**config.mk**
```make
export PLATFORM = asap7
export DESIGN_NAME = bcd4digit_to_bin
export DESIGN_NICKNAME = d
export VERILOG_FILES = /design/src/rtl/bcd4digit_to_bin.sv
export SDC_FILE = /design/constraint.sdc
export NUM_CORES = 1
export LEC_CHECK = 0
export ABC_CLOCK_PERIOD_IN_PS = 400
export BUFFER_PORTS_ARGS = -buffer_cell BUFx4_ASAP7_75t_R
export CORE_ASPECT_RATIO = 1.75
export CORE_UTILIZATION = 55
export CORNER = BC
export DETAILED_ROUTE_END_ITERATION = 10
export PLACE_DENSITY = 0.84
export SLEW_MARGIN = 25
export SYNTH_ARGS = -nofsm -noshare
export SYNTH_HDL_FRONTEND = slang
export SYNTH_SLANG_ARGS = --single-unit
```
**constraint.sdc**
```tcl
# times in ps, capacitances in fF
create_clock -name clk -period 400 [get_ports clk]
set_clock_uncertainty 5 [all_clocks]
set_input_delay 80 -clock clk [delete_from_list [all_inputs] [get_ports clk]]
set_output_delay 80 -clock clk [all_outputs]
set_load 1 [all_outputs]
```
**src/rtl/bcd4digit_to_bin.sv**
```systemverilog
// rtl/bcd4digit_to_bin.sv - 4-digit packed BCD to binary, sequential reverse double-dabble (optional BCD_ERR_EN digit check)
module bcd4digit_to_bin #(
    parameter int BIN_W = 14
) (
    input  logic             clk,
    input  logic             rst,
    input  logic [3:0]       A,
    input  logic [3:0]       B,
    input  logic [3:0]       C,
    input  logic [3:0]       D,
    input  logic             start,
    output logic [BIN_W-1:0] value,
    output logic             busy,
    output logic             done
`ifdef BCD_ERR_EN
   ,output logic             err
`endif
);

    // BCD field sits above the binary field; bits migrate down into the binary field one per shift
    localparam int SR_W  = BIN_W + 16;
    localparam int CNT_W = $clog2(BIN_W);

    typedef enum logic {
        S_IDLE,
        S_SHIFT
    } state_t;

    state_t           r_state;
    logic [SR_W-1:0]  r_sr;
    logic [CNT_W-1:0] r_cnt;
    logic [SR_W-1:0]  w_sr_next;

    // Shift right one place, then pull every BCD nibble that reads >= 8 back down by 3
    function automatic logic [SR_W-1:0] adj(input logic [SR_W-1:0] s);
        logic [SR_W-1:0] r;
        r = s;
        for (int n = 0; n < 4; n++) begin
            if (r[BIN_W+4*n +: 4] >= 4'd8) begin
                r[BIN_W+4*n +: 4] = r[BIN_W+4*n +: 4] - 4'd3;
            end
        end
        return r;
    endfunction

    // Next shift-register value for the current iteration
    always_comb begin
        w_sr_next = adj(r_sr >> 1);
    end

`ifdef BCD_ERR_EN
    logic w_dig_bad;
    logic r_err_pend;

    // Any digit outside 0..9 in the presented word
    always_comb begin
        w_dig_bad = (A > 4'd9) || (B > 4'd9) || (C > 4'd9) || (D > 4'd9);
    end
`endif

    // Control FSM with registered handshake and result outputs
    always_ff @(posedge clk or posedge rst) begin
        if (rst) begin
            r_state <= S_IDLE;
            r_sr    <= '0;
            r_cnt   <= '0;
            value   <= '0;
            busy    <= 1'b0;
            done    <= 1'b0;
`ifdef BCD_ERR_EN
            err        <= 1'b0;
            r_err_pend <= 1'b0;
`endif
        end else begin
            done <= 1'b0;
            case (r_state)
                S_IDLE: begin
                    if (start) begin
                        r_sr    <= {A, B, C, D, {BIN_W{1'b0}}};
                        r_cnt   <= '0;
                        busy    <= 1'b1;
                        r_state <= S_SHIFT;
`ifdef BCD_ERR_EN
                        r_err_pend <= w_dig_bad;
`endif
                    end
                end
                S_SHIFT: begin
                    r_sr  <= w_sr_next;
                    r_cnt <= r_cnt + 1'b1;
                    if (r_cnt == CNT_W'(BIN_W - 1)) begin
                        done    <= 1'b1;
                        busy    <= 1'b0;
                        r_state <= S_IDLE;
`ifdef BCD_ERR_EN
                        err   <= r_err_pend;
                        value <= r_err_pend ? '0 : w_sr_next[BIN_W-1:0];
`else
                        value <= w_sr_next[BIN_W-1:0];
`endif
                    end
                end
                default: begin
                    r_state <= S_IDLE;
                    busy    <= 1'b0;
                end
            endcase
        end
    end

endmodule

```
==> impl_metrics.csv, run 1 <==
group,metric,value,unit
synthesis,synth_comb_area_leader,"compound AO/OA/AOI/OAI gates",
timing,fin_tns_setup,0,ps
routing,wl_m2,186,um
setup_path,cp_top_family,"flip-flops",
min_path,hold_path.class,"reg -> reg",
finish,nNetsFinal,332,
setup_path,cp_cell_sequence,"INVx2 > OR3x1 > OA211x2",
synthesis,avgSynthCellArea,0.154,um^2
floorplan,rows,39,
setup_path,rr_endpoint,"r_sr[19]",
pwr,pwr-share-seq,44.9,%
setup_path,worstSetupStartpoint,"r_state",
routing,firstDrtPassIters,4,
routing,ant_nets,0,
synthesis,synth_xor_area_share,3.52,%
min_path,worstHoldPathCells,1,
setup_path,crit_type,"reg -> reg",
setup_path,critPathMaxFanout,35,
routing,routed-wl-m3,319,um
status,outcome,"finished, final reports clean",
routing,drc,0,
pwr,sw_frac_of_total,35.6,%
routing,wl_m4,46,um
setup_path,crit_end,"r_sr[19]",
finish,fillers,344,
clock_network,htree_levels,2,
synthesis,synth_top_area_share,51.9,%
placement,dp_hpwl,402,um
clock_network,root_buffer,"BUFx2",
synthesis,synth_area_leaders,"DFFASRHQNx1 52%, NAND2x1 6.5%, OAI21x1 6.4%, OA21x2 5.6%, OR3x1 5.0%",
floorplan,core_area,64.3,um^2
finish,drive_gt1_share,29.3,%
timing,rsz0062_at_grt,"no",
floorplan,dieArea,104,um^2
clock_network,cts_hold_buf,0,
setup_path,worstPathArrival,279,ps
setup_path,cp.depth,3,
global_route,overflow,0,
finish,stdcell_count,392,
placement,gp_congestion,0.489,
synthesis,synth_fa_ha_area_share,0,%
setup_path,r2r_start,"r_state",
timing,worstMarginPinSlew,131,ps
routing,vias,2312,
placement,place_inst,384,
clock_network,post_cts_resized,0,
synthesis,yosys.area_share.simple,15.4,%
synthesis,syn_area,36.5,um^2
routing,wl_per_cell,1.45,um
global_route,grt_pass1_wl,967,um
setup_path,cp.required,437,ps
routing,wirelength,568,um
run,cap_violations,0,
clock_network,cts_tree,"built",
clock_network,cts_buffers,5,
synthesis,ys_types,25,
pwr,comb_power_share,43.7,%
pwr,ir_worst_vdd,0.00472,V
synthesis,yosys.area.top_type,"DFFASRHQNx1",
clock_network,clock_latency,43,ps
synthesis,synthFlopType,"DFFASRHQNx1",
setup_path,reg2reg_depth,3,
setup_path,end_kind,"flip-flop",
finish,multi_input_area,14.7,um^2
timing,slew_viol_final,0,
synthesis,synthArstFlopShare,100,%
synthesis,synth_compound_area_share,21.3,%
timing,finalHoldViolations,0,
floorplan,boundaryPins,35,
setup_path,setup.worst_path.start_class,"flip-flop",
synthesis,ys_ff_latch,50,
global_route,grt_start_max_net_pins,51,
timing,fin_crit_sh,60.6,%
finish,area_growth,19.9,%
pwr,p_leak,20.5,nW
global_route,grt_pass1_vias,2177,
finish,diodes,0,
clock_network,clockBufferDepth,2,
clock_network,postCtsSetupBuffers,0,
routing,drt_iter0_drc,25,
timing,setup_viol,0,
floorplan,die_width,8.16,um
placement,io_buffers,34,
synthesis,ys_warn_count,1,
clock_network,clk_pin_slew_worst_paths,34,ps
finish,seq_area,19.0,um^2
floorplan,start_util,56.8,%
timing,fmax,4.13,GHz
pwr,powerDensity,20700,nW/um^2
synthesis,yosysSeqAreaShare,51.9,%
pwr,p_int,0.583,mW
clock_network,clkSinkCount,50,
setup_path,timing.critical_path.buf_inv,1,
setup_path,ff2ff_setup_slack,158,ps
timing,final.min_clock_period,242,ps
setup_path,cpPeakStageDelay,92,ps
global_route,grt_use_total,7.14,%
timing,worst_slew_margin_rel,59.1,%
routing,viasPerCell,5.90,
floorplan,die_y,12.8,um
setup_path,crit_slowest_cell,"DFFASRHQNx1",
pwr,p_sw,0.322,mW
pwr,p_clk_share,11.4,%
synthesis,synthCells,237,
timing,hold_ws,31.1,ps
[metal layers]
| metal | up-vias | track usage [%] |
|---|---|---|
| M5 | 2 | 2.42 |
| M2 | 1277 | 14.0 |
| M7 | - | 0 |
| M1 | 881 | - |
| M3 | 131 | 15.9 |
| M6 | 0 | 0 |
| M4 | 21 | 2.57 |
[area by class of cell]
cell class                 count  area share, %
tap                           78           5.20
clock inverter                 2          0.433
tie                           50           5.00
inverter                      27           2.83
multi-input combinational    143           33.5
sequential                    50           43.3
timing repair buffer          36           8.33
clock buffer                   6           1.37
[cells in the mapped netlist, types with 5 or more instances]
| cell type | count |
|---|---|
| AO21x1 | 11 |
| BUFx2 | 10 |
| OA211x2 | 11 |
| DFFASRHQNx1 | 50 |
| OAI21x1 | 20 |
| OA21x2 | 20 |
| NAND2x1 | 27 |
| XNOR2x2 | 7 |
| INVx1 | 24 |
| OR3x1 | 21 |
| NOR2x1 | 5 |
| AOI21x1 | 7 |
[stage by stage]
| step | total power, mW | instance area, um^2 | setup WS, ps | utilization, % |
|---|---|---|---|---|
| finish | 0.905 | 43.7 | 158 | 68.1 |
| CTS | 0.908 | 43.7 | 163 | 68.1 |
| detailed placement | 0.809 | 43.0 | 167 | 66.8 |
| floorplan | 0.739 | 38.6 | 213 | - |
| global placement | 0.800 | 43.0 | 170 | 66.8 |
| global route | 0.937 | 43.7 | 155 | 68.1 |
[placed cells by master (no fill, tap or decap)]
cell type    netlist  layout
XNOR2x2            7       7
AOI21x1            7       7
BUFx4              0      34
OR4x1              1       1
OR2x2              3       3
OR3x1             21      21
XOR2x2             1       1
BUFx12             0       1
AO21x1            11      11
OAI21x1           20      20
TIEHIx1            1      50
AOI221x1           1       1
OA211x2           11      11
AND3x1             4       4
INVx3              1       1
BUFx3              2       2
INVx4              0       1
AO32x1             1       1
INVx1             24      24
OA21x2            20      20
DFFASRHQNx1       50      50
INVx5              0       1
BUFx2             10       5
AND2x2             3       3
NAND2x1           27      27
NOR2x1             5       5
INVx2              2       2
[state kept, by name, indices dropped and copies added (netlist names)]
name and cells:
busy 1, done 1, r_cnt 4, r_sr 29
r_state 1, value 14
[how the worst min path moves through the flow]
stage               startpoint       end  slack, ps
finish                r_sr[27]  r_sr[26]         31
detailed placement    r_sr[28]  r_sr[27]         33
global placement      r_sr[27]  r_sr[26]         34
CTS                   r_sr[27]  r_sr[26]         32
floorplan             r_sr[27]  r_sr[26]         32
global route          r_sr[27]  r_sr[26]         32
[kinds of logic (layout without fill, tap and decap cells)]
logic type | count (synthesis) | in the layout
AOI/OAI and AO/OA | 71 | 71
xor gates and xnor gates | 8 | 8
buffers and inverters | 43 | 71
DFF | 50 | 50
other | 1 | 50
and+or+nand+nor | 64 | 64
[power by group through the flow]
stage / Clock (mW) / Sequential, mW / Combinational, mW
4_1_cts: 0.103 / 0.407 / 0.397
3_5_place_dp: 0 / 0.413 / 0.397
2_1_floorplan: 0 / 0.390 / 0.348
5_1_grt: 0.109 / 0.413 / 0.414
3_3_place_gp: 0 / 0.410 / 0.390
6_report: 0.103 / 0.407 / 0.395
(Power assumes the default switching activity.)
==> run 2, diff against run 1 <==
Settings changed: ABC_CLOCK_PERIOD_IN_PS 400 to 250.
Clock period 400 ps to 250 ps, I/O delays scaled along.
==> run 2 against run 1 <==
Net effect: sequential power increased by 57%; maximum frequency rose by 27%; die area unchanged; final cell count up 0.26%; final area up 0.63%; via count is 0.56% lower; power is 61% higher; global-route usage grew 0.18 points; utilization grew 0.43 points; first-iteration DRC count increased by 150%; critical endpoint is now value[2]; largest power group is now combinational cells.
==> impl_metrics.csv, run 2 (synthesis gave the netlist of run 1 again) <==
group,metric,value,unit
routing,vias,2299,
routing,wl_per_cell,1.46,um
floorplan,die_width,8.16,um
routing,wl_m2,188,um
global_route,grt_use_total,7.32,%
floorplan,start_util,56.8,%
routing,viasPerCell,5.85,
global_route,grt_pass1_vias,2293,
clock_network,htree_levels,2,
setup_path,crit_type,"reg -> reg",
clock_network,clock_latency,42,ps
floorplan,die_y,12.8,um
setup_path,worstPathArrival,214,ps
clock_network,clockBufferDepth,2,
floorplan,boundaryPins,35,
placement,gp_congestion,0.496,
clock_network,clk_pin_slew_worst_paths,31,ps
placement,placed_area,43.2,um^2
global_route,overflow,0,
min_path,hold_path.class,"in -> async",
timing,fin_crit_sh,76.2,%
routing,ant_nets,0,
global_route,grt_start_max_net_pins,38,
timing,worst_slack,59.6,ps
finish,diodes,0,
routing,wl_m4,48,um
timing,slew_viol_final,0,
finish,final_cell_mix,"50 x DFFASRHQNx1, 50 x TIEHIx1, 34 x BUFx4",
routing,wirelength,572,um
placement,io_buffers,34,
status,outcome,"finished, final reports clean",
finish,multi_input_area,14.7,um^2
finish,drive_gt1_share,29.5,%
setup_path,setup.worst_path.start_class,"flip-flop",
finish,regMostFlops,"r_sr",
timing,worst_slew_margin_rel,68.6,%
setup_path,reg2reg_depth,4,
pwr,p_leak,20.9,nW
finish,nNetsFinal,334,
routing,drt_iter0_drc,62,
finish,fillers,368,
timing,final.min_clock_period,190,ps
clock_network,post_cts_resized,0,
timing,fin_tns_setup,0,ps
timing,finalHoldViolations,0,
setup_path,critPathMaxFanout,30,
routing,routed-wl-m3,321,um
floorplan,core_area,64.3,um^2
floorplan,rows,39,
global_route,grt_pass1_wl,996,um
finish,seq_area,19.0,um^2
clock_network,cts_tree,"built",
setup_path,cp.required,274,ps
clock_network,clkSinkCount,50,
clock_network,cts_hold_buf,0,
routing,drc,0,
timing,worstMarginPinSlew,100,ps
timing,fmax,5.25,GHz
finish,stdcell_count,393,
setup_path,rr_endpoint,"value[2]",
finish,fin_util,68.5,%
finish,largest_reg_flops,29,
finish,post-route-cell-area,44.0,um^2
pwr,ir_worst_vdd,0.00657,V
clock_network,root_buffer,"BUFx2",
timing,setup_viol,0,
setup_path,end_kind,"flip-flop",
setup_path,ff2ff_setup_slack,60,ps
floorplan,dieArea,104,um^2
placement,place_inst,386,
clock_network,postCtsSetupBuffers,0,
finish,top_regs,"r_sr x29, value x14, r_cnt x4",
placement,pre_cts_ws,53.7,ps
pwr,powerDensity,33100,nW/um^2
run,cap_violations,0,
timing,rsz0062_at_grt,"no",
setup_path,r2r_start,"r_cnt[0]",
clock_network,cts_buffers,5,
routing,firstDrtPassIters,3,
finish,area_growth,20.6,%
placement,dp_hpwl,414,um
-- run 2: final cells by class --
type                    instances  area share [%]
tie cells                      50            4.97
flip-flops and latches         50            43.1
well taps                      78            5.17
multi-input cells             143            33.3
clock buffers                   7            1.89
inverters                      27            2.82
repair buffers                 38            8.81
-- run 2: through the flow --
stage               hold WS, ps  power (mW)
global placement           33.2        1.28
global route               23.0        1.51
floorplan                  31.6        1.18
CTS                        24.7        1.46
finish                     24.3        1.46
detailed placement         32.9        1.30
-- run 2: how the worst max path moves through the flow --
| stage | startpoint | to | slack [ps] | depth (start not counted) |
|---|---|---|---|---|
| detailed placement | start | r_sr[15] | 54 | 5 |
| floorplan | r_cnt[0] | value[0] | 88 | 5 |
| global placement | start | r_sr[19] | 56 | 5 |
| finish | r_cnt[0] | value[2] | 60 | 4 |
| CTS | r_cnt[0] | value[2] | 62 | 4 |
| global route | r_cnt[0] | value[2] | 52 | 4 |
-- run 2: report_power, final --
group | switching, mW | internal [mW] | total (mW)
sequential | 0.140 | 0.499 | 0.639
clock | 0.0910 | 0.0816 | 0.173
combinational | 0.273 | 0.373 | 0.646
total | 0.504 | 0.954 | 1.46
-- run 2: metal layers --
metal	up-vias	GRT usage [%]	part of all wire, %
M4	20	2.93	8.4
M5	0	2.34	2.3
M3	117	16.2	56
M7	-	0	0
M1	884	-	-
M2	1278	14.3	33
M6	0	0	0
-- run 2: critical path: stages, from the launching register on --
cell and delay [ps]:
DFFASRHQNx1 61, OR4x1 30, OR2x2 20, INVx3 24
OA21x2 26
==> run 3, diff against run 2 <==
Settings changed: ABC_AREA from default to 1, ABC_CLOCK_PERIOD_IN_PS 250 to 170, CORE_UTILIZATION 55 to 53.
Clock period 250 ps to 170 ps, I/O delays scaled along.
==> run 3 against run 2 <==
Net effect: synthesized cell count rose by 5.1%; highest routed layer unchanged; die area rose by 6.9%; non-clock buffer count rose by 19; power rose by 49%; clock-buffer cell count did not move.
==> impl_metrics.csv, run 3 <==
group,metric,value,unit
finish,fin_util,68.9,%
synthesis,synthArstFlopShare,100,%
clock_network,cts_buffers,5,
finish,area_growth,27.1,%
setup_path,setup.worst_path.start_class,"flip-flop",
timing,fin_tns_setup,0,ps
pwr,ir_worst_vdd,0.00901,V
routing,wl_m2,197,um
clock_network,htree_levels,2,
synthesis,yosysSeqAreaShare,49.6,%
timing,final.min_clock_period,160,ps
status,outcome,"finished, final reports clean",
global_route,grt_pass1_vias,2398,
routing,wl_m4,46,um
clock_network,root_buffer,"BUFx4",
routing,routed-wl-m3,337,um
finish,final_common_cell,"INVx1",
global_route,grt_use_m2,13.5,%
global_route,use_m4,2.76,%
timing,worst_slew_margin_rel,76.5,%
setup_path,crit_type,"reg -> reg",
finish,regMostFlops,"r_sr",
timing,finalHoldViolations,0,
synthesis,synthCells,249,
global_route,grt.busiest_layer,"M3",
floorplan,core_area,70.5,um^2
floorplan,die_y,13.2,um
routing,drc,0,
floorplan,boundaryPins,35,
finish,top_regs,"r_sr x29, value x14, r_cnt x4",
clock_network,clkSinkCount,50,
timing,rsz0062_at_grt,"no",
finish,drive_gt1_share,25.7,%
placement,gp_congestion,0.500,
clock_network,cts_tree,"built",
global_route,grt_start_max_net_pins,51,
routing,viasPerCell,5.46,
run,cap_violations,0,
routing,drt_iter0_drc,71,
routing,wirelength,601,um
synthesis,synthFlopType,"DFFASRHQNx1",
synthesis,synth_common_cells,"56 x INVx1, 50 x DFFASRHQNx1, 26 x NAND2x1",
clock_network,postCtsSetupBuffers,0,
synthesis,syn_area,38.2,um^2
floorplan,start_util,54.2,%
finish,nNetsFinal,372,
pwr,powerDensity,44900,nW/um^2
setup_path,critPathMaxFanout,6,
synthesis,synth_top_area_share,49.6,%
routing,ant_nets,0,
finish,diodes,0,
synthesis,ys_types,24,
floorplan,dieArea,111,um^2
floorplan,rows,41,
placement,dp_hpwl,463,um
timing,setup_viol,0,
global_route,grt_pass1_wl,1030,um
clock_network,clock_latency,44,ps
floorplan,die_width,8.42,um
synthesis,synth_area_leaders,"DFFASRHQNx1 50%, INVx1 6.4%, OAI21x1 6.1%, NAND2x1 6.0%, NAND3x1 5.9%",
clock_network,clockBufferDepth,2,
timing,slew_viol_final,0,
clock_network,clk_pin_slew_worst_paths,22,ps
timing,worstMarginPinSlew,75.3,ps
finish,final_cell_mix,"56 x INVx1, 50 x DFFASRHQNx1, 50 x TIEHIx1",
timing,fin_crit_sh,94.2,%
synthesis,post-synth-top-count-cell,"INVx1",
min_path,hold_path.class,"in -> reg",
setup_path,end_kind,"flip-flop",
pwr,p_leak,23.3,nW
routing,vias,2381,
placement,io_buffers,34,
global_route,m3_usage,16.2,%
global_route,overflow,0,
global_route,grt_use_total,7.17,%
synthesis,yosys.area.top_type,"DFFASRHQNx1",
routing,firstDrtPassIters,3,
timing,fmax,6.24,GHz
routing,wl_per_cell,1.38,um
finish,largest_reg_flops,29,
setup_path,cp.required,196,ps
synthesis,ys_ff_latch,50,
synthesis,avgSynthCellArea,0.153,um^2
synthesis,ys_warn_count,1,
setup_path,worstPathArrival,186,ps
[run 3: changes by cell type after synthesis, moves of 12 or more]
cell,delta
OR3x1,-21
OA21x2,-14
AOI22x1,+12
NAND3x1,+14
INVx1,+32
AO22x1,+14
[run 3: cell families (layout without fill, tap and decap cells)]
family	after synthesis	count (layout)	synth area share, %
DFF	50	50	49.6
and+or+nand+nor	65	65	19.5
xor gates and xnor gates	6	6	2.52
buffers and inverters	67	123	9.12
AOI/OAI and AO/OA	60	60	19.2
other	1	50	0.114
[run 3: path summary, 6_finish.rpt]
| check | endpoint | cells after the start | slack [ps] | startpoint |
|---|---|---|---|---|
| setup / recovery | r_sr[21] | 5 | 10 | r_state |
| hold / removal | r_sr[15] | 3 | 0.4 | D[1] |
| setup reg to reg | r_sr[21] | 5 | 10 | r_state |
| hold reg to reg | value[6] | 1 | 33 | r_sr[7] |
| max in group asynchronous | r_sr[18] | 3 | 127 | rst |
| min in group asynchronous | r_sr[1] | 3 | 8 | rst |
[run 3: worst max-delay path, stage by stage, from the launching register on]
cell,delay [ps]
DFFASRHQNx1,59
BUFx3,25
AND2x4,21
BUFx6f,16
AOI22x1,10
OAI21x1,7
[run 3: report_power, final]
group	total (mW)	switching [mW]	leakage, nW	internal [mW]
Clock	0.285	0.144	0.826	0.141
Combinational	1.10	0.601	16.9	0.494
Sequential	0.799	0.116	5.58	0.683
Total	2.18	0.862	23.3	1.32
[run 3: per-layer routing]
metal / up-vias / share of wire [%]
M7: - / 0
M2: 1330 / 33
M1: 942 / -
M5: 0 / 3.2
M3: 91 / 56
M4: 18 / 7.7
M6: 0 / 0
[run 3: through the flow]
step	power (mW)	hold WS, ps	instances	worst slack [ps]	area [um^2]
floorplan	1.67	29.0	298	1.37	40.4
global placement	1.89	33.7	421	15.5	47.0
detailed placement	1.91	33.8	421	15.6	47.0
CTS	2.19	0.166	430	9.82	48.1
global route	2.26	0.155	436	5.95	48.6
finish	2.18	0.441	436	9.84	48.6
[run 3: area by class of cell]
| class | count | area, um^2 |
|---|---|---|
| fillers | 353 | 22.0 |
| flip-flops and latches | 50 | 19.0 |
| multi-input cells | 131 | 15.7 |
| repair buffers | 57 | 5.73 |
| inverters | 58 | 2.57 |
| well taps | 82 | 2.39 |
| tie cells | 50 | 2.19 |
| clock buffers | 7 | 0.919 |
| clock inverters | 1 | 0.0875 |
[run 3: repair_timing]
action / CTS / global route
hold buffers: 1 / 6
hold endpoints to repair: 1 / 6
resized for setup: 0 / 0
